--- config.mk ---
export PLATFORM = ihp-sg13g2
export DESIGN_NAME = nibble_add_seq_flat
export DESIGN_NICKNAME = d
export VERILOG_FILES = /design/src/rtl/nibble_add_seq_if.sv /design/src/rtl/nibble_add_seq.sv /design/src/flat_wrapper.sv
export SDC_FILE = /design/constraint.sdc
export NUM_CORES = 1
export LEC_CHECK = 0
export BUFFER_PORTS_ARGS = -buffer_cell sg13g2_buf_4
export CORE_ASPECT_RATIO = 1.5
export CORE_UTILIZATION = 26
export DETAILED_ROUTE_END_ITERATION = 10
export PLACE_DENSITY_LB_ADDON = 0.2
export SLEW_MARGIN = 20
export SYNTH_ARGS = -nofsm -noshare
export SYNTH_HDL_FRONTEND = slang
export SYNTH_SLANG_ARGS = --single-unit
--- constraint.sdc ---
create_clock -name clk -period 1.4 [get_ports clk]
set_input_delay 0.28 -clock clk [delete_from_list [all_inputs] [get_ports clk]]
set_output_delay 0.28 -clock clk [all_outputs]
set_load 0.05 [all_outputs]
--- src/rtl/nibble_add_seq_if.sv ---
// Requester <-> nibble_add_seq handshake bundle.
//   master : requester side (drives start/a/b[/sub], observes busy/done/sum/cout)
//   slave  : controller side
// Optional macro NIBBLE_ADD_SEQ_SUB_EN adds the 1-bit 'sub' request field.
interface nibble_add_seq_if #(
    parameter int unsigned NIBBLES = 2
);
    localparam int unsigned W = 4 * NIBBLES;

    logic         start;
    logic [W-1:0] a;
    logic [W-1:0] b;
`ifdef NIBBLE_ADD_SEQ_SUB_EN
    logic         sub;
`endif
    logic         busy;
    logic         done;
    logic [W-1:0] sum;
    logic         cout;

`ifdef NIBBLE_ADD_SEQ_SUB_EN
    modport master (output start, a, b, sub, input busy, done, sum, cout);
    modport slave  (input start, a, b, sub, output busy, done, sum, cout);
`else
    modport master (output start, a, b, input busy, done, sum, cout);
    modport slave  (input start, a, b, output busy, done, sum, cout);
`endif
endinterface

--- src/rtl/nibble_add_seq.sv ---
// Wide adder built from one shared 4-bit slice, LS nibble first, carry chained
// through a register between cycles. One result per NIBBLES+1 cycles.
// Ports:
//   clk  - rising-edge clock
//   rst  - synchronous active-high reset (aborts any operation, no done)
//   bus  - nibble_add_seq_if.slave: start/a/b[/sub] in, busy/done/sum/cout out
// Optional macro NIBBLE_ADD_SEQ_SUB_EN: 'sub' request loads ~b and carry-in 1,
// giving A - B mod 2^W with cout=1 meaning no borrow.
module nibble_add_seq #(
    parameter int unsigned NIBBLES = 2
) (
    input  logic                 clk,
    input  logic                 rst,
    nibble_add_seq_if.slave      bus
);
    localparam int unsigned W     = 4 * NIBBLES;
    localparam int unsigned IDX_W = (NIBBLES > 1) ? $clog2(NIBBLES) : 1;

    typedef enum logic {
        IDLE = 1'b0,
        RUN  = 1'b1
    } state_e;

    state_e           state_q, state_d;
    logic [W-1:0]     a_q, a_d;
    logic [W-1:0]     b_q, b_d;
    logic [W-1:0]     sum_q, sum_d;
    logic [IDX_W-1:0] idx_q, idx_d;
    logic             carry_q, carry_d;
    logic             busy_q, busy_d;
    logic             done_q, done_d;
    logic             cout_q, cout_d;

    logic [IDX_W+1:0] nib_off_c;
    logic [4:0]       nib_sum_c;
    logic             last_c;

    // Shared nibble slice: current nibble of A + B + chained carry.
    always_comb begin
        nib_off_c = {idx_q, 2'b00};
        nib_sum_c = 5'(a_q[nib_off_c +: 4]) + 5'(b_q[nib_off_c +: 4]) + 5'(carry_q);
        last_c    = (idx_q == IDX_W'(NIBBLES - 1));
    end

    // State register and datapath flops.
    always_ff @(posedge clk) begin
        if (rst) begin
            state_q <= IDLE;
            a_q     <= '0;
            b_q     <= '0;
            sum_q   <= '0;
            idx_q   <= '0;
            carry_q <= 1'b0;
            busy_q  <= 1'b0;
            done_q  <= 1'b0;
            cout_q  <= 1'b0;
        end else begin
            state_q <= state_d;
            a_q     <= a_d;
            b_q     <= b_d;
            sum_q   <= sum_d;
            idx_q   <= idx_d;
            carry_q <= carry_d;
            busy_q  <= busy_d;
            done_q  <= done_d;
            cout_q  <= cout_d;
        end
    end

    // Next-state and output logic.
    always_comb begin
        state_d = state_q;
        a_d     = a_q;
        b_d     = b_q;
        sum_d   = sum_q;
        idx_d   = idx_q;
        carry_d = carry_q;
        busy_d  = busy_q;
        done_d  = 1'b0;
        cout_d  = cout_q;

        unique case (state_q)
            IDLE: begin
                busy_d = 1'b0;
                if (bus.start) begin
                    a_d     = bus.a;
`ifdef NIBBLE_ADD_SEQ_SUB_EN
                    // Subtract as A + ~B + 1.
                    b_d     = bus.sub ? ~bus.b : bus.b;
                    carry_d = bus.sub;
`else
                    b_d     = bus.b;
                    carry_d = 1'b0;
`endif
                    idx_d   = '0;
                    busy_d  = 1'b1;
                    state_d = RUN;
                end
            end
            RUN: begin
                sum_d[nib_off_c +: 4] = nib_sum_c[3:0];
                carry_d               = nib_sum_c[4];
                if (last_c) begin
                    cout_d  = nib_sum_c[4];
                    done_d  = 1'b1;
                    busy_d  = 1'b0;
                    idx_d   = '0;
                    state_d = IDLE;
                end else begin
                    idx_d = idx_q + IDX_W'(1);
                end
            end
            default: state_d = IDLE;
        endcase
    end

    assign bus.busy = busy_q;
    assign bus.done = done_q;
    assign bus.sum  = sum_q;
    assign bus.cout = cout_q;

endmodule

--- src/flat_wrapper.sv ---
// flat-port wrapper written by rule: the top's interface ports become plain ports
module nibble_add_seq_flat 
#(
    parameter int unsigned NIBBLES = 2
)
  (clk, rst, bus_start, bus_a, bus_b, bus_busy, bus_done, bus_sum, bus_cout);
  nibble_add_seq_if #(.NIBBLES(NIBBLES)) bus_i ();
  input  logic clk;
  input  logic rst;
  input wire logic [$bits(bus_i.start)-1:0] bus_start;
  input wire logic [$bits(bus_i.a)-1:0] bus_a;
  input wire logic [$bits(bus_i.b)-1:0] bus_b;
  output wire logic [$bits(bus_i.busy)-1:0] bus_busy;
  output wire logic [$bits(bus_i.done)-1:0] bus_done;
  output wire logic [$bits(bus_i.sum)-1:0] bus_sum;
  output wire logic [$bits(bus_i.cout)-1:0] bus_cout;
  assign bus_i.start = bus_start;
  assign bus_i.a = bus_a;
  assign bus_i.b = bus_b;
  assign bus_busy = bus_i.busy;
  assign bus_done = bus_i.done;
  assign bus_sum = bus_i.sum;
  assign bus_cout = bus_i.cout;
  nibble_add_seq #(.NIBBLES(NIBBLES)) u_core (.clk(clk), .rst(rst), .bus(bus_i));
endmodule
==> impl_metrics.tcl, run 1 <==
set metrics [dict create \
    run_status "finished clean" \
    global_route.overflow_total 0 \
    power_per_cell_area_nw_per_um2 519 \
    clock_power_share 0.234 \
    fp.dieW_um 121 \
    first_global_vias 1382 \
    dieHeight_um 164 \
    power_report.internal_total_mw 1.55 \
    layout.cells.most_common "nand2_1" \
    rsz0062_at_grt "no" \
    detail_route.iter0.violations 46 \
    final_core_utilization 0.342 \
    crit_slowest_cell "dfrbpq_1" \
    layout.cells.most_common_list "nand2_1, buf_4, dfrbpq_1, tiehi, a21oi_1" \
    cts_buffer_count 9 \
    layout_worst_path_cycle_share 0.876 \
    cell_breakdown_of_the_critical_path "buf_1, o21ai_1, nor2_2, nor4_1, nor3_2, o21ai_1, a221oi_1" \
    wire_per_inst_um 20.6 \
    ys_seq_elements 30 \
    synth_top_area_cell "dfrbpq_1" \
    postCtsSetupBuffers 0 \
    fraction_of_synthesized_cell_area_taken_by_the_top_area_cell_type 0.511 \
    ys_warn_count 1 \
    postRouteAntennaNets 0 \
    detailedPlacementHpwl_um 4080 \
    timing.critical_path.from_type "flip-flop" \
    placement_rows 33 \
    synthTopCellsByArea "dfrbpq_1, nand2_1, a21oi_1, o21ai_1, xnor2_1" \
    port_buffers 29 \
    layout_fillers 736 \
    full_die_area_sq_um 19800 \
    synthCells 175 \
    maxClockFrequency_mhz 816 \
    grt_first_pass_wirelength_um 8520 \
    clock_slew_seen_by_the_registers_of_the_worst_setup_and_hold_paths_ns 0.04 \
    layout.nets 266 \
    net_switching_mw 0.341 \
    synth_area_sq_um 2870 \
    taps 0 \
    io_pins 30 \
    comb_power_share 0.113 \
    maxSlewViolCount 0 \
    maxSlewHeadroom 0.833 \
    max_stage_delay_ns 0.27 \
    remaining_design_rule_violation_count 0 \
    track_usage 0.0412 \
    numClockSinks 30 \
    power_leakage_nw 446 \
    timing_hold_violations_final 0 \
    max-clock-path-buffers 2 \
    setup_violations 0 \
    grt_max_degree 9 \
    critical_path.max_fanout 7 \
    initial_core_util 0.270 \
    post_route_cells_drive_above_1_share 0.186 \
    routabilityCongestion 0.459 \
    cts_max_level 3 \
    synth.avg_cell_area_sq_um 16.4 \
    setup.worst_path.end_class "flip-flop" \
    vdd.ir_drop.worst_uv 6430 \
    regArea_sq_um 1470 \
    final.setup.tns_ns 0 \
    multiInputGateArea_sq_um 1250 \
    clock-root-buffer "buf_4" \
    initial_antenna_violation_count 0 \
    cp.arrival_ns 1.31 \
    floorplan.core_area_sq_um 10700 \
    worstHoldPathType "in -> reg" \
    drv_fanout 0 \
    syn2layout_area_growth_pct 26.8 \
    vias_per_cell 5.05 \
    drt-total-wl_um 5100 \
    worstSkewPairLatency_ns 0.23 \
    ctsHoldBuffers 0 \
    numPlacedInstances 236 \
    finalNonFillerCells 247 \
    reg_power_frac 0.653 \
    cts-resized-gates 0 \
    insertedDiodeCount 0 \
    worstMarginPinSlew_ns 0.418 \
    ys_seq_area_frac 0.511 \
    via_count 1248 \
    cts_tree "done" \
    fin_worst_skew_ns 0.00449 \
    synthDistinctLibCells 27 \
    max_cap_violations 0 \
    switching_share 0.180 \
    worst-endpoint-required_ns 1.48 \
    timing.final.crit_period_ns 1.23 \
    crit_path_frequent_cell "o21ai_1" \
    drt_first_pass_iters 4 \
    timing_worst_setup_path_type "reg -> reg" \
]
## flip-flops by register name, summed over array words and instances, names as in the netlist
signal           count
u_core.a_q           8
u_core.b_q           8
u_core.bus.sum       8
u_core.bus.busy      1
u_core.bus.cout      1
u_core.bus.done      1
u_core.carry_q       1
u_core.idx_q         1
u_core.state_q       1
## through the flow
step | power [mW] | hold WS [ns] | worst slack [ns] | instance area (sq um)
6_report | 1.89 | 0.214 | 0.174 | 3650
3_5_place_dp | 1.46 | 0.285 | 0.178 | 3500
5_1_grt | 1.98 | 0.193 | 0.00448 | 3650
3_3_place_gp | 1.46 | 0.287 | 0.220 | 3500
2_1_floorplan | 1.39 | 0.277 | 0.356 | 3080
4_1_cts | 1.91 | 0.205 | 0.163 | 3650
## worst paths after layout
path | startpoint | end | slack (ns) | cells after the start
max | u_core.idx_q | u_core.bus.cout | 0.17 | 7
min | rst | u_core.bus.sum[0] | 0.21 | 2
max reg2reg | u_core.idx_q | u_core.bus.cout | 0.17 | 7
min reg2reg | u_core.bus.sum[0] | u_core.bus.sum[0] | 0.29 | 2
## cells in the mapped netlist
master / number
nand2_1: 45
dfrbpq_1: 30
a21oi_1: 26
o21ai_1: 13
xnor2_1: 8
nor2_1: 7
buf_1: 6
mux2_1: 5
and2_1: 4
inv_1: 4
nand2b_1: 4
xor2_1: 3
mux2_2: 2
nand3_1: 2
nor2b_1: 2
nor3_2: 2
nor4_1: 2
a21oi_2: 1
a221oi_1: 1
buf_16: 1
buf_2: 1
buf_8: 1
nand4_1: 1
nor2_2: 1
nor3_1: 1
or2_1: 1
tiehi: 1
## kinds of logic (layout without fill, tap and decap cells)
kind of cell / after synthesis / in the layout / synth area share
other: 1 / 30 / 0.00253
muxes: 7 / 7 / 0.0455
AOI/OAI and AO/OA: 41 / 41 / 0.133
DFF: 30 / 30 / 0.511
and+or+nand+nor: 72 / 72 / 0.202
buffers and inverters: 13 / 56 / 0.0499
xor gates and xnor gates: 11 / 11 / 0.0556
## critical path, delay by kind of cell, from the launching register on
family                 cells  cell delay, ns
and+or+nand+nor            3            0.36
AOI/OAI and AO/OA          3            0.31
DFF                        1            0.27
buffers and inverters      1            0.12
## layout make-up
cell class              count  area share
flip-flops and latches     30       0.403
multi-input cells         131       0.344
repair buffers             41       0.148
tie cells                  30      0.0597
clock buffers               9      0.0358
inverters                   4     0.00597
clock inverters             2     0.00299
## metal layers
metal	up-vias	routed length, um	global-route usage
Metal1	718	-	-
Metal2	518	2950	0.112
Metal3	12	2100	0.0585
Metal4	0	41	0
Metal5	-	0	0
## power groups by stage
stage	Sequential, mW	Combinational (mW)	Clock [mW]
floorplan	1.26	0.128	0
global placement	1.25	0.214	0
detailed placement	1.25	0.215	0
CTS	1.24	0.216	0.461
global route	1.24	0.240	0.497
finish	1.24	0.214	0.442
Power figures use the tool's default switching activity.
==> inputs of run 2 (changes only) <==
- PLACE_DENSITY: default -> 0.46
- PLACE_DENSITY_LB_ADDON: 0.2 -> default
==> impl_metrics.tcl, run 2 (synthesis gave the netlist of run 1 again) <==
set metrics [dict create \
    via_count 1239 \
    final.setup.tns_ns 0 \
    cell_breakdown_of_the_critical_path "a21oi_1, nor3_2, nor4_1, nor3_2, o21ai_1, a221oi_1" \
    max-clock-path-buffers 2 \
    layout.cells.most_common_list "nand2_1, buf_4, dfrbpq_1, tiehi, a21oi_1" \
    crit_slowest_cell "dfrbpq_1" \
    metal2Wirelength_um 2890 \
    track_usage 0.0391 \
    detailed_place.area_sq_um 3470 \
    routabilityCongestion 0.474 \
    worstSkewPairLatency_ns 0.22 \
    grt_first_pass_wirelength_um 7830 \
    fin_worst_skew_ns 0.00458 \
    cpLargestDelayFamily "simple AND/OR/NAND/NOR gates" \
    maxClockFrequency_mhz 844 \
    layout.nets 266 \
    comb_power_share 0.109 \
    numClockSinks 30 \
    amount_of_wire_on_metal4_after_detailed_routing_um 15 \
    detail_route.iter0.violations 41 \
    floorplan.core_area_sq_um 10700 \
    net_switching_mw 0.339 \
    finalInstanceArea_sq_um 3610 \
    cp.arrival_ns 1.27 \
    power_per_cell_area_nw_per_um2 522 \
    full_die_area_sq_um 19800 \
    setup_violations 0 \
    post_route_cells_drive_above_1_share 0.178 \
    insertedDiodeCount 0 \
    detailedPlacementHpwl_um 4050 \
    power_report.internal_total_mw 1.54 \
    postRouteAntennaNets 0 \
    path_buf_inv 0 \
    placement_rows 33 \
    power_leakage_nw 454 \
    initial_antenna_violation_count 0 \
    io_pins 30 \
    metal3_routed_wirelength_um 2100 \
    timing_hold_violations_final 0 \
    dieHeight_um 164 \
    remaining_design_rule_violation_count 0 \
    ctsHoldBuffers 0 \
    run_status "finished clean" \
    timing_worst_setup_path_type "reg -> reg" \
    cts_tree "done" \
    worst-endpoint-required_ns 1.49 \
    maxSlewHeadroom 0.889 \
    clock-root-buffer "buf_4" \
    drv_fanout 0 \
    crit_path_frequent_cell "nor3_2" \
    drt_first_pass_iters 2 \
    port_buffers 29 \
    cts-resized-gates 0 \
    wire_per_inst_um 20.3 \
    layout.cells.most_common "nand2_1" \
    layout_worst_path_cycle_share 0.847 \
    rsz0062_at_grt "no" \
    drt-total-wl_um 5010 \
    fp.dieW_um 121 \
    power.total_mw 1.88 \
    hold_slack_ns 0.219 \
    timing.final.crit_period_ns 1.19 \
    place_ws_ns 0.215 \
    max_stage_delay_ns 0.26 \
    vdd.ir_drop.worst_uv 3450 \
    global_route.overflow_total 0 \
    clock_power_share 0.235 \
    initial_core_util 0.270 \
    clock_slew_seen_by_the_registers_of_the_worst_setup_and_hold_paths_ns 0.04 \
    maxSlewViolCount 0 \
    vias_per_cell 5.02 \
    worstMarginPinSlew_ns 0.279 \
    first_global_vias 1302 \
    reg_power_frac 0.657 \
    max_cap_violations 0 \
    cts_max_level 3 \
    final_core_utilization 0.339 \
    critical_path.max_fanout 7 \
    numPlacedInstances 236 \
    syn2layout_area_growth_pct 25.7 \
    fin_ws_ns 0.215 \
    worstHoldPathType "in -> reg" \
    setup.worst_path.end_class "flip-flop" \
    grt_max_degree 9 \
    cts_buffer_count 9 \
    switching_share 0.180 \
    timing.critical_path.from_type "flip-flop" \
    taps 0 \
    finalNonFillerCells 247 \
    postCtsSetupBuffers 0 \
]
## run 2: worst paths after layout
path | from | to | slack (ns) | cells after the start
max | u_core.carry_q | u_core.bus.cout | 0.21 | 6
min | rst | u_core.bus.sum[4] | 0.22 | 2
max reg2reg | u_core.carry_q | u_core.bus.cout | 0.21 | 6
min reg2reg | u_core.bus.sum[7] | u_core.bus.sum[7] | 0.30 | 2
## run 2: layer usage
layer | vias up | share of wire | track usage
Metal2 | 508 | 0.58 | 0.100
Metal1 | 725 | - | -
Metal5 | - | 0 | 0
Metal4 | 0 | 0.0030 | 0
Metal3 | 6 | 0.42 | 0.0601
## run 2: final cells by class
type                            instances  area, sq um
Clock buffer                            9          131
Clock inverter                          2         10.9
Fill cell                             718         7050
Inverter                                4         21.8
Multi-Input combinational cell        131         1250
Sequential cell                        30         1470
Tie cell                               30          218
Timing Repair Buffer                   41          508
## run 2: worst register-to-register path, delay by kind of cell (launching register included)
kind / cells / stage delay (ns)
compound gates: 3 / 0.35
flops: 1 / 0.26
simple gates: 3 / 0.44
## run 2: power by group through the flow
stage	Sequential [mW]	Clock, mW	Combinational, mW
after detailed placement	1.25	0	0.206
after global routing	1.24	0.498	0.229
final	1.24	0.443	0.204
after floorplan	1.26	0	0.128
after CTS	1.24	0.462	0.207
after global placement	1.25	0	0.207
